<file path="src/rtl/pipe_pkg.sv">
// Shared definitions for the pipeline hazard controller: memory FSM state
// encoding and architectural constants.
package pipe_pkg;

    typedef enum logic [1:0] {
        IDLE = 2'd0,
        BUSY = 2'd1,
        DONE = 2'd2
    } mem_state_e;

    localparam logic [31:0] NOP_INST = 32'h0000_0013;
    localparam logic [4:0]  REG_ZERO = 5'd0;

endpackage

</file>
<file path="src/rtl/pipeline_hazard_ctrl_if.sv">
// Data-memory handshake bundle between the hazard controller (master) and
// the data memory (slave).
interface pipeline_hazard_ctrl_if;

    logic        dmem_req;
    logic        dmem_ack;
    logic [31:0] dmem_rdata;

    modport master (output dmem_req, input dmem_ack, input dmem_rdata);
    modport slave  (input dmem_req, output dmem_ack, output dmem_rdata);

endinterface

</file>
<file path="src/rtl/dmem_handshake_fsm.sv">
// Multi-cycle data-memory access sequencer: IDLE -> (BUSY) -> DONE with an
// abort timeout, load-data capture and a sticky error flag.
module dmem_handshake_fsm
    import pipe_pkg::*;
#(
    parameter int MEM_TIMEOUT = 255,
    parameter int TMO_W       = 8
) (
    input  logic        clk,
    input  logic        rst_n,
    input  logic        op_i,
    input  logic        ack_i,
    input  logic [31:0] rdata_i,
    output logic        busy_o,
    output logic [31:0] mem_rdata_o,
    output logic        mem_err_o
);

    localparam logic [1:0]       ST_IDLE  = IDLE;
    localparam logic [1:0]       ST_BUSY  = BUSY;
    localparam logic [1:0]       ST_DONE  = DONE;
    localparam logic [TMO_W-1:0] TMO_LAST = TMO_W'(MEM_TIMEOUT - 1);

    logic [1:0]       state_q, state_d;
    logic [TMO_W-1:0] tmo_q, tmo_d;
    logic [31:0]      rdata_q, rdata_d;
    logic             err_q, err_d;
    logic             busy_s;

    // Next-state, timeout and capture logic; ack wins over a simultaneous timeout.
    always_comb begin
        state_d = state_q;
        tmo_d   = tmo_q;
        rdata_d = rdata_q;
        err_d   = err_q;
        busy_s  = 1'b0;
        case (state_q)
            ST_IDLE: begin
                if (op_i) begin
                    busy_s = 1'b1;
                    if (ack_i) begin
                        rdata_d = rdata_i;
                        state_d = ST_DONE;
                    end else begin
                        tmo_d   = {TMO_W{1'b0}};
                        state_d = ST_BUSY;
                    end
                end else begin
                    state_d = ST_IDLE;
                end
            end
            ST_BUSY: begin
                busy_s = 1'b1;
                tmo_d  = tmo_q + {{(TMO_W-1){1'b0}}, 1'b1};
                if (ack_i) begin
                    rdata_d = rdata_i;
                    state_d = ST_DONE;
                end else if (tmo_q == TMO_LAST) begin
                    err_d   = 1'b1;
                    rdata_d = 32'd0;
                    state_d = ST_DONE;
                end else begin
                    state_d = ST_BUSY;
                end
            end
            ST_DONE: begin
                state_d = ST_IDLE;
            end
            default: begin
                state_d = ST_IDLE;
            end
        endcase
    end

    // State and datapath registers.
    always_ff @(posedge clk or negedge rst_n) begin
        if (!rst_n) begin
            state_q <= ST_IDLE;
            tmo_q   <= {TMO_W{1'b0}};
            rdata_q <= 32'd0;
            err_q   <= 1'b0;
        end else begin
            state_q <= state_d;
            tmo_q   <= tmo_d;
            rdata_q <= rdata_d;
            err_q   <= err_d;
        end
    end

    // Gated by rst_n so a reset mid-access drops the request at once.
    assign busy_o      = busy_s & rst_n;
    assign mem_rdata_o = rdata_q;
    assign mem_err_o   = err_q;

endmodule

</file>
<file path="src/rtl/pipeline_hazard_ctrl.sv">
// Stall/flush controller for the 5-stage RV32 pipeline: memory-wait freeze,
// load-use bubbles, wrong-path squash and performance counters.
module pipeline_hazard_ctrl
    import pipe_pkg::*;
#(
    parameter int CNT_W       = 32,
    parameter int MEM_TIMEOUT = 255,
    parameter int TMO_W       = 8
) (
    input  logic                   clk,
    input  logic                   rst_n,
    input  logic [4:0]             ifid_rs1,
    input  logic [4:0]             ifid_rs2,
    input  logic                   ifid_use_rs1,
    input  logic                   ifid_use_rs2,
    input  logic                   idex_mem_read,
    input  logic [4:0]             idex_rd,
    input  logic                   redirect,
    input  logic                   exmem_mem_read,
    input  logic                   exmem_mem_write,
    pipeline_hazard_ctrl_if.master dmem,
    output logic [31:0]            mem_rdata,
    output logic                   mem_stall,
    output logic                   stall,
    output logic                   idex_nop,
    output logic                   ifid_nop,
    output logic                   mem_err,
    output logic [CNT_W-1:0]       stall_cnt,
    output logic [CNT_W-1:0]       flush_cnt
);

    logic             op_s;
    logic             busy_s;
    logic             luh_s;
    logic [CNT_W-1:0] stall_cnt_q, stall_cnt_d;
    logic [CNT_W-1:0] flush_cnt_q, flush_cnt_d;

    assign op_s = exmem_mem_read | exmem_mem_write;

    dmem_handshake_fsm #(
        .MEM_TIMEOUT (MEM_TIMEOUT),
        .TMO_W       (TMO_W)
    ) u_fsm (
        .clk         (clk),
        .rst_n       (rst_n),
        .op_i        (op_s),
        .ack_i       (dmem.dmem_ack),
        .rdata_i     (dmem.dmem_rdata),
        .busy_o      (busy_s),
        .mem_rdata_o (mem_rdata),
        .mem_err_o   (mem_err)
    );

    assign dmem.dmem_req = busy_s;
    assign mem_stall     = busy_s;

    // Hazard detection and priority: mem_stall > load-use > redirect.
    always_comb begin
        luh_s = idex_mem_read && (idex_rd != REG_ZERO) &&
                ((ifid_use_rs1 && (ifid_rs1 == idex_rd)) ||
                 (ifid_use_rs2 && (ifid_rs2 == idex_rd)));
        if (rst_n && !busy_s) begin
            stall    = luh_s;
            idex_nop = luh_s;
            ifid_nop = redirect && !luh_s;
        end else begin
            stall    = 1'b0;
            idex_nop = 1'b0;
            ifid_nop = 1'b0;
        end
    end

    // Performance counter increments; both wrap naturally at 2^CNT_W.
    always_comb begin
        stall_cnt_d = stall_cnt_q + {{(CNT_W-1){1'b0}}, (mem_stall | stall)};
        flush_cnt_d = flush_cnt_q + {{(CNT_W-1){1'b0}}, ifid_nop};
    end

    // Counter registers.
    always_ff @(posedge clk or negedge rst_n) begin
        if (!rst_n) begin
            stall_cnt_q <= {CNT_W{1'b0}};
            flush_cnt_q <= {CNT_W{1'b0}};
        end else begin
            stall_cnt_q <= stall_cnt_d;
            flush_cnt_q <= flush_cnt_d;
        end
    end

    assign stall_cnt = stall_cnt_q;
    assign flush_cnt = flush_cnt_q;

endmodule
</file>
<file path="src/flat_wrapper.sv">
// flat-port wrapper written by rule: the top's interface ports become plain ports
module pipeline_hazard_ctrl_flat import pipe_pkg::*;
#(
    parameter int CNT_W       = 32,
    parameter int MEM_TIMEOUT = 255,
    parameter int TMO_W       = 8
)
  (clk, rst_n, ifid_rs1, ifid_rs2, ifid_use_rs1, ifid_use_rs2, idex_mem_read, idex_rd, redirect, exmem_mem_read, exmem_mem_write, mem_rdata, mem_stall, stall, idex_nop, ifid_nop, mem_err, stall_cnt, flush_cnt, dmem_dmem_req, dmem_dmem_ack, dmem_dmem_rdata);
  pipeline_hazard_ctrl_if dmem_i ();
  input  logic clk;
  input  logic rst_n;
  input  logic [4:0] ifid_rs1;
  input  logic [4:0] ifid_rs2;
  input  logic ifid_use_rs1;
  input  logic ifid_use_rs2;
  input  logic idex_mem_read;
  input  logic [4:0] idex_rd;
  input  logic redirect;
  input  logic exmem_mem_read;
  input  logic exmem_mem_write;
  output logic [31:0] mem_rdata;
  output logic mem_stall;
  output logic stall;
  output logic idex_nop;
  output logic ifid_nop;
  output logic mem_err;
  output logic [CNT_W-1:0] stall_cnt;
  output logic [CNT_W-1:0] flush_cnt;
  output wire logic [$bits(dmem_i.dmem_req)-1:0] dmem_dmem_req;
  input wire logic [$bits(dmem_i.dmem_ack)-1:0] dmem_dmem_ack;
  input wire logic [$bits(dmem_i.dmem_rdata)-1:0] dmem_dmem_rdata;
  assign dmem_dmem_req = dmem_i.dmem_req;
  assign dmem_i.dmem_ack = dmem_dmem_ack;
  assign dmem_i.dmem_rdata = dmem_dmem_rdata;
  pipeline_hazard_ctrl #(.CNT_W(CNT_W), .MEM_TIMEOUT(MEM_TIMEOUT), .TMO_W(TMO_W)) u_core (.clk(clk), .rst_n(rst_n), .ifid_rs1(ifid_rs1), .ifid_rs2(ifid_rs2), .ifid_use_rs1(ifid_use_rs1), .ifid_use_rs2(ifid_use_rs2), .idex_mem_read(idex_mem_read), .idex_rd(idex_rd), .redirect(redirect), .exmem_mem_read(exmem_mem_read), .exmem_mem_write(exmem_mem_write), .dmem(dmem_i), .mem_rdata(mem_rdata), .mem_stall(mem_stall), .stall(stall), .idex_nop(idex_nop), .ifid_nop(ifid_nop), .mem_err(mem_err), .stall_cnt(stall_cnt), .flush_cnt(flush_cnt));
endmodule
</file>
<file path="config.mk">
export PLATFORM = asap7
export DESIGN_NAME = pipeline_hazard_ctrl_flat
export DESIGN_NICKNAME = d
export VERILOG_FILES = /design/src/rtl/pipe_pkg.sv /design/src/rtl/pipeline_hazard_ctrl_if.sv /design/src/rtl/dmem_handshake_fsm.sv /design/src/rtl/pipeline_hazard_ctrl.sv /design/src/flat_wrapper.sv
export SDC_FILE = /design/constraint.sdc
export NUM_CORES = 1
export LEC_CHECK = 0
export ABC_AREA = 0
export BUFFER_PORTS_ARGS = -buffer_cell BUFx3_ASAP7_75t_R
export CORE_MARGIN = 1
export CORE_UTILIZATION = 45
export CORNER = BC
export DETAILED_ROUTE_END_ITERATION = 12
export GPL_ROUTABILITY_DRIVEN = 0
export HOLD_SLACK_MARGIN = 8.0
export PLACE_DENSITY = 0.7
export SLEW_MARGIN = 20
export SYNTH_ARGS = -nofsm -noshare
export SYNTH_HDL_FRONTEND = slang
export SYNTH_SLANG_ARGS = --single-unit
</file>
<file path="constraint.sdc">
# times in ps, capacitances in fF
create_clock -name clk -period 260 [get_ports clk]
set_input_delay 52 -clock clk [delete_from_list [all_inputs] [get_ports clk]]
set_output_delay 52 -clock clk [all_outputs]
set_load 5 [all_outputs]
</file>
==> out/results.ini, run 1 <==
[finish]
drive_gt1_share_pct = 37.6
fin_nets = 868
antennaDiodeCount = 0
fillCellCount = 914
syn_to_final_growth_pct = 31.5
final_common_cell = BUFx3
final_cell_mix = BUFx3 (188), DFFASRHQNx1 (107), TIEHIx1 (107)

[power_and_ir_drop]
powerDensity_mw_per_mm2 = 21500
p_comb_share_pct = 48.0
peakVddDrop_mv = 5.46
clkPwrFrac_pct = 15.0
seqPwrFrac_pct = 37.0
p_int_mw = 1.32
switching_share_pct = 41.1
power_leakage_nw = 56.2
p_switching_uw = 921

[logic_synthesis]
synthAdderAreaFrac_pct = 0
yosysSeqAreaShare_pct = 51.2
synth_compound_area_share_pct = 6.35
yosys_warnings = 1
avgSynthCellArea_um2 = 0.152
syn_area_um2 = 79.2
synth-xor-area-share_pct = 14.6
ys_ff_latch = 107
syn-instance-count = 520
synth_comb_area_leader = simple AND/OR/NAND/NOR gates
ys_types = 28
synth-simple-area-share_pct = 20.0

[status]
outcome = finished, violations left
violations = slew limit

[worst_setup_path]
cpLargestDelayFamily = buffers and inverters
crit_buf_inv = 4
crit_path_max_incr_delay_ps = 50
cp_max_fo = 3
crit_path_frequent_cell = INVx2
worstPathCellList = INVx2, AO21x1, BUFx3, AND3x1, NAND2x1, INVx2, BUFx4f
start_kind = register
cp_data_required_time_ps = 208
critPathKind = reg2out
cpMaxStageDelayCell = DFFASRHQNx1
critPathArrivalTime_ps = 200
cp-end-kind = primary output

[floorplan]
core_area_um2 = 171
rows = 48
die_y_um = 15.3
dieArea_um2 = 233
initial_core_util_pct = 46.2
fp.dieW_um = 15.3
ios = 158

[job]
max_cap_viol_count = 0

[sta]
hold_ws_ps = 16.5
fin_skew_ps = 4.43
relSlewSlack_pct = -1.52
finalSetupViolCount = 0
rsz0062_at_grt = true
period_minus_slack_ps = 252
post-route-period-util_pct = 96.7
fin_tns_setup_ps = 0
hold_viol_final = 0
fmax_mhz = 3980
tightest_slew_ps = 325
drv_slew = 14

[clock_tree]
clkSinkCount = 107
cts_buffers = 9
cts_root_buffer = BUFx4
clock_latency_ps = 52
cts_buffer_depth = 2
h-tree-depth = 3
clk_pin_slew_ps = 26
cts_tree = built

[route]
wl_per_cell_um = 1.78
drtPass1Iterations = 4
drt_iter0_drc = 123
via_per_inst = 6.29
drt_wl_total_mm = 1.62
final_antenna_net_count = 0
vias = 5742
route.detailed.drc = 0

[grt]
first_global_vias = 5512
grt_pass1_wl_mm = 2.65
grt_max_degree = 97
gr-total-overflow = 0
grt_usage_pct = 8.80

[worst_hold_path]
hold_path_class = in2reg

[placement]
place_hpwl_mm = 1.29
port_buffers = 157

worst min-delay path: cells and delay by family:
kind / cells / cell delay, ps
AOI/OAI and AO/OA: 1 / 12
and+or+nand+nor: 1 / 10
buffers and inverters: 1 / 9
synthesized netlist by cell type:
cell | n | area (um2)
DFFASRHQNx1 | 107 | 40.6
AND2x2 | 13 | 1.14
OR4x2 | 4 | 0.467
AND4x1 | 3 | 0.306
TIEHIx1 | 1 | 0.0437
OR3x1 | 34 | 2.97
AO21x1 | 34 | 2.97
OAI21x1 | 11 | 1.28
BUFx2 | 16 | 1.17
OR4x1 | 32 | 3.27
NAND2x1 | 2 | 0.175
BUFx6f | 1 | 0.146
AO32x2 | 1 | 0.131
OR5x1 | 13 | 1.52
BUFx4f | 2 | 0.233
OR2x4 | 1 | 0.117
XNOR2x2 | 55 | 8.82
OA21x2 | 4 | 0.408
XOR2x2 | 4 | 0.642
AND3x1 | 38 | 3.32
XNOR2x1 | 12 | 2.10
OR2x2 | 6 | 0.525
OR3x4 | 4 | 0.525
INVx1 | 105 | 4.59
OR3x2 | 3 | 0.306
NOR2x1 | 10 | 0.875
AOI21x1 | 2 | 0.233
NOR3x1 | 2 | 0.321
through the flow:
| stage | worst slack (ps) | instances | utilization, % | cell area [um2] | power [mW] |
|---|---|---|---|---|---|
| 6_report | 8.47 | 913 | 60.7 | 104 | 2.24 |
| 5_1_grt | -0.0990 | 913 | 60.7 | 104 | 2.32 |
| 3_5_place_dp | -11.5 | 894 | 59.5 | 102 | 1.92 |
| 4_1_cts | 3.21 | 913 | 60.7 | 104 | 2.25 |
| 3_3_place_gp | -8.47 | 894 | 59.5 | 102 | 1.91 |
| 2_1_floorplan | 13.7 | 626 | - | 83.8 | 1.56 |
metal layers:
layer / up-vias / global-route usage [%] / wire [um]
M1: 2155 / - / -
M2: 3112 / 18.2 / 549
M3: 382 / 17.4 / 797
M4: 93 / 5.15 / 205
M5: 0 / 2.56 / 69
M6: 0 / 0 / 0
M7: - / 0 / 0
logic make-up (layout without fill, tap and decap cells):
| kind of cell | count (synthesis) | in the layout |
|---|---|---|
| compound gates | 52 | 52 |
| xor+xnor | 71 | 71 |
| buf+inv | 124 | 315 |
| flops | 107 | 107 |
| other cells | 1 | 107 |
| simple gates | 165 | 165 |
state kept, by name (all words and copies together), names as in the netlist:
register	cells
u_core.u_fsm.state_q	2
u_core.u_fsm.mem_err_o	1
u_core.u_fsm.mem_rdata_o	32
u_core.stall_cnt	32
u_core.flush_cnt	32
u_core.u_fsm.tmo_q	8
timing repair:
item | in CTS | in global routing
endpoints found under the setup margin | 1 | 3
resized for setup | 1 | 2
setup buffers | 1 | 0
endpoints found under the hold margin | 2 | 0
hold buffers | 2 | 0
layout make-up:
cell class / instances / area [um2] / area share [%]
clock buffer: 9 / 0.919 / 0.882
clock inverter: 7 / 0.933 / 0.896
inverter: 105 / 4.62 / 4.44
multi-input combinational: 288 / 32.4 / 31.2
sequential: 107 / 40.6 / 39.0
tap: 96 / 2.80 / 2.69
tie: 107 / 4.68 / 4.50
timing repair buffer: 194 / 17.1 / 16.5
worst paths after layout:
| check | slack [ps] | endpoint | startpoint | cells after the start |
|---|---|---|---|---|
| min in group asynchronous | 18 | u_core.u_fsm.tmo_q[0] | rst_n | 3 |
| hold / removal | 17 | u_core.u_fsm.mem_rdata_o[15] | dmem_dmem_rdata[15] | 3 |
| hold reg to reg | 39 | u_core.u_fsm.mem_err_o | u_core.u_fsm.mem_err_o | 1 |
| setup reg to reg | 9 | u_core.flush_cnt[31] | u_core.u_fsm.state_q[1] | 9 |
| setup / recovery | 8 | ifid_nop | u_core.u_fsm.state_q[1] | 7 |
| max in group asynchronous | 131 | u_core.stall_cnt[23] | rst_n | 3 |
power groups by stage:
stage          clock (mW)  sequential (mW)  combinational, mW
6_report            0.336            0.829               1.08
5_1_grt             0.361            0.838               1.12
4_1_cts             0.343            0.828               1.08
3_5_place_dp            0            0.845               1.08
3_3_place_gp            0            0.843               1.07
2_1_floorplan           0            0.838              0.720
Note: power is estimated with default switching activity, not from simulation.
==> run 2, diff against run 1 <==
--- a/config.mk
+++ b/config.mk
@@ -6,7 +6,9 @@
 export NUM_CORES = 1
 export LEC_CHECK = 0
 export ABC_AREA = 0
+export ABC_CLOCK_PERIOD_IN_PS = 260
 export BUFFER_PORTS_ARGS = -buffer_cell BUFx3_ASAP7_75t_R
+export CORE_ASPECT_RATIO = 1.75
 export CORE_MARGIN = 1
 export CORE_UTILIZATION = 45
 export CORNER = BC
==> out/results.ini, run 2 (same netlist as run 1, synthesis figures left out) <==
[status]
outcome = completed

[worst_setup_path]
critPathKind = in2out
cp-end-kind = primary output
critPathArrivalTime_ps = 201
reg2regPathDepth = 7
cp_max_fo = 3
start_kind = input port
cp_data_required_time_ps = 208

[finish]
syn_to_final_growth_pct = 32.3
final_core_util_pct = 60.7
drive_gt1_share_pct = 37.3
final_cell_mix = BUFx3 (189), DFFASRHQNx1 (107), TIEHIx1 (107)
antennaDiodeCount = 0
fillCellCount = 959
final_common_cell = BUFx3
fin_nets = 864

[route]
wl_per_cell_um = 1.77
drt_wl_total_mm = 1.67
via_per_inst = 5.97
vias = 5622
final_antenna_net_count = 0
drtPass1Iterations = 4
route.detailed.drc = 0
drt_iter0_drc = 103

[clock_tree]
cts_buffer_depth = 2
h-tree-depth = 3
cts_buffers = 9
cts_tree = built
clk_pin_slew_ps = 25
cts_root_buffer = BUFx4
clkSinkCount = 107
cts_hold_buf = 0
clock_latency_ps = 50

[sta]
post-route-period-util_pct = 97.4
fmax_mhz = 3950
relSlewSlack_pct = 44.2
period_minus_slack_ps = 253
drv_slew = 0
rsz0062_at_grt = false
fin_skew_ps = 4.14
finalSetupViolCount = 0
hold_ws_ps = 16.2
tightest_slew_ps = 178
hold_viol_final = 0
worst_slack_ps = 6.64

[placement]
port_buffers = 157
post-place-ws_ps = -6.03
place_hpwl_mm = 1.38

[power_and_ir_drop]
total_power_mw = 2.28
powerDensity_mw_per_mm2 = 21800
peakVddDrop_mv = 7.23
p_int_mw = 1.38
p_comb_share_pct = 46.8
power_leakage_nw = 56.4
clkPwrFrac_pct = 16.9
seqPwrFrac_pct = 36.3
p_switching_uw = 897
switching_share_pct = 39.3

[floorplan]
core_area_um2 = 173
rows = 64
die_y_um = 19.5
ios = 158
fp.dieW_um = 12.0
dieArea_um2 = 235
initial_core_util_pct = 45.9

[grt]
grt_usage_pct = 8.78
first_global_vias = 5703
gr-total-overflow = 0
grt_max_degree = 66
m3_usage_pct = 19.5
use_m2_pct = 16.2
gr-max-usage-layer = M3
grt_pass1_wl_mm = 2.71
m4_usage_pct = 3.33

[worst_hold_path]
hold_path_class = in2async

[job]
max_cap_viol_count = 0

==> run 2: changes by cell type in the layout (fill, tap and decap cells not counted), sizes merged <==
| cell | delta |
|---|---|
| CKINVDC | -1 |
| INV | -3 |
==> run 2: worst max-delay path, stage by stage <==
cell and delay (ps):
BUFx3 13, XNOR2x2 21, AND4x1 22, AO32x2 26, BUFx3 15, NAND2x1 7, NAND2x1 12, INVx1 13
BUFx3 20
==> run 2: cell type report <==
class                           count  area [um2]  share of cell area, %
Sequential cell                   107        40.6                   38.7
Tie cell                          107        4.68                   4.47
Multi-Input combinational cell    288        32.4                   31.0
Tap cell                          128        3.73                   3.56
Clock buffer                       13        1.74                   1.66
Timing Repair Buffer              190        16.7                   15.9
Inverter                          105        4.61                   4.40
Clock inverter                      3       0.292                  0.278
==> run 2: metal layers <==
layer	share of wire [%]	wire, um
M5	5.5	91
M2	31	514
M3	54	906
M4	9.2	154
M7	0	0
M6	0	0
==> run 2: power groups by stage <==
stage	logic (mW)	registers [mW]	clock network (mW)
after floorplan	0.720	0.838	0
after global placement	1.05	0.845	0
after detailed placement	1.06	0.849	0
after CTS	1.07	0.829	0.390
after global routing	1.11	0.838	0.406
final	1.07	0.829	0.385
==> run 2: what timing repair did <==
| action | in CTS | in global routing |
|---|---|---|
| gates resized for setup | 0 | 2 |
| setup buffers | 2 | 1 |
| pin swaps | 0 | 2 |
| setup endpoints to repair | 1 | 2 |
| endpoints found under the hold margin | 0 | 0 |
==> run 2: path summary, 6_finish.rpt <==
check                                       startpoint                           end  slack [ps]
max in group asynchronous                        rst_n  u_core.u_fsm.mem_rdata_o[18]         178
min in group clk                    dmem_dmem_rdata[2]   u_core.u_fsm.mem_rdata_o[2]          17
worst max-delay path                        idex_rd[1]                      ifid_nop           7
worst min register to register  u_core.u_fsm.mem_err_o        u_core.u_fsm.mem_err_o          37
worst min-delay path                             rst_n   u_core.u_fsm.mem_rdata_o[2]          16
worst max register to register     u_core.flush_cnt[9]          u_core.flush_cnt[31]           7
==> run 2: per-stage QoR <==
step           setup TNS [ps]  std cells  cell area (um2)
6_report                    0        941              105
4_1_cts                     0        940              105
3_5_place_dp            -14.8        922              102
5_1_grt                     0        941              105
3_3_place_gp            -5.78        922              102
2_1_floorplan               0        626             83.8
==> run 3, diff against run 2 <==
--- a/config.mk
+++ b/config.mk
@@ -8,7 +8,7 @@
 export ABC_AREA = 0
 export ABC_CLOCK_PERIOD_IN_PS = 260
 export BUFFER_PORTS_ARGS = -buffer_cell BUFx3_ASAP7_75t_R
-export CORE_ASPECT_RATIO = 1.75
+export CORE_ASPECT_RATIO = 0.75
 export CORE_MARGIN = 1
 export CORE_UTILIZATION = 45
 export CORNER = BC
==> out/results.ini, run 3 (same netlist as run 1, synthesis figures left out) <==
[worst_hold_path]
hold_depth = 3
hold_path_class = in2reg
min_to = u_core.u_fsm.mem_rdata_o[24]
hold_start = dmem_dmem_rdata[24]

[sta]
period_minus_slack_ps = 253
hold_viol_final = 0
fmax_mhz = 3950
post-route-period-util_pct = 97.5
relSlewSlack_pct = 44.1
hold_ws_ps = 17.6
drv_slew = 0
fin_skew_ps = 4.40
tightest_slew_ps = 179
finalSetupViolCount = 0
fin_tns_setup_ps = 0

[placement]
place_hpwl_mm = 1.29
dpl-instance-area_um2 = 101
port_buffers = 157

[clock_tree]
clkSinkCount = 107
cts_tree = built
clk_pin_slew_ps = 24
cts_root_buffer = BUFx4
cts_buffer_depth = 2
cts_buffers = 9
h-tree-depth = 3
clock_latency_ps = 51

[finish]
final_cell_mix = BUFx3 (189), DFFASRHQNx1 (107), TIEHIx1 (107)
fillCellCount = 896
final_area_um2 = 104
fin_nets = 868
antennaDiodeCount = 0
final_common_cell = BUFx3
syn_to_final_growth_pct = 30.9
drive_gt1_share_pct = 37.6

[job]
max_cap_viol_count = 0

[worst_setup_path]
start_kind = register
cp_data_required_time_ps = 208
critPathArrivalTime_ps = 201
r2r_start = u_core.flush_cnt[11]
reg2regPathDepth = 7
cp-end-kind = primary output
reg2reg_to = u_core.flush_cnt[31]
cp_max_fo = 4
critPathKind = reg2out
r2r_slack_ps = 9

[floorplan]
fp.dieW_um = 17.3
rows = 42
ios = 158
dieArea_um2 = 234
die_y_um = 13.5
core_area_um2 = 173
initial_core_util_pct = 45.7

[route]
final_antenna_net_count = 0
drt-m2-wl_um = 605
dr_wl_m3_um = 800
route.detailed.drc = 0
highest_layer = M5
vias = 5759
drt_iter0_drc = 143
wl_per_cell_um = 1.84
via_per_inst = 6.39
drtPass1Iterations = 3
drt_wl_total_mm = 1.66
m4_length_um = 169

[grt]
gr-total-overflow = 0
grt_max_degree = 100
grt_pass1_wl_mm = 2.65
grt_usage_pct = 8.72
first_global_vias = 5519

[power_and_ir_drop]
seqPwrFrac_pct = 37.1
p_comb_share_pct = 48.3
clkPwrFrac_pct = 14.6
power_leakage_nw = 56.1
powerDensity_mw_per_mm2 = 21600
p_int_mw = 1.32
peakVddDrop_mv = 8.43
switching_share_pct = 40.9
p_switching_uw = 914

[status]
outcome = completed

## run 3: cell types whose count changed in the layout (fill, tap and decap cells not counted), sizes merged
cell | previous run | this run
INV | 108 | 110
BUF | 203 | 204
CKINVDC | 0 | 1
## run 3: final cells by class
class	instances	area, um2	area share, %
clock buffer	10	0.991	0.957
multi-input combinational	288	32.4	31.3
tie	107	4.68	4.52
inverter	105	4.62	4.46
clock inverter	6	0.787	0.760
tap	84	2.45	2.36
sequential	107	40.6	39.2
timing repair buffer	194	17.1	16.5
## run 3: timing repair
item	in CTS	in global routing
hold buffers	2	0
endpoints found under the setup margin	1	1
pin swaps	0	2
setup buffers	2	3
hold endpoints to repair	8	0
resized for setup	2	1
gates cloned	0	0
## run 3: worst max-delay path by stage
stage	start	end	slack (ps)	cells after the start
after floorplan	u_core.flush_cnt[10]	u_core.flush_cnt[31]	14	7
after global placement	idex_rd[1]	u_core.stall_cnt[15]	-13	8
after detailed placement	idex_rd[1]	u_core.stall_cnt[14]	-15	8
after CTS	u_core.u_fsm.state_q[0]	ifid_nop	4	6
after global routing	u_core.u_fsm.state_q[1]	ifid_nop	-0.6	7
final	u_core.u_fsm.state_q[1]	ifid_nop	7	7
## run 3: per-stage QoR
step | std cells | worst slack [ps] | util, % | total power [mW]
finish | 901 | 6.54 | 59.8 | 2.23
detailed placement | 878 | -15.0 | 58.4 | 1.92
floorplan | 626 | 13.7 | - | 1.56
global placement | 878 | -12.8 | 58.4 | 1.91
global route | 901 | -0.638 | 59.8 | 2.31
CTS | 898 | 3.54 | 59.6 | 2.24
## run 3: power groups by stage
stage | logic, mW | registers [mW] | clock network [mW]
after floorplan | 0.720 | 0.838 | 0
after global placement | 1.06 | 0.842 | 0
after detailed placement | 1.07 | 0.847 | 0
after CTS | 1.08 | 0.831 | 0.333
after global routing | 1.12 | 0.839 | 0.350
final | 1.08 | 0.829 | 0.327
## run 3: worst max-delay path: stages, from the launching register on
cell and delay (ps):
DFFASRHQNx1 49, INVx2 8, AO21x1 19, BUFx3 17
AND3x1 14, NAND2x1 16, INVx2 10, BUFx4f 17
## run 3: per-layer routing
metal	GRT usage, %	vias up
M5	2.71	0
M6	0	0
M4	3.68	108
M1	-	2151
M3	17.2	364
M2	19.4	3136
M7	0	-
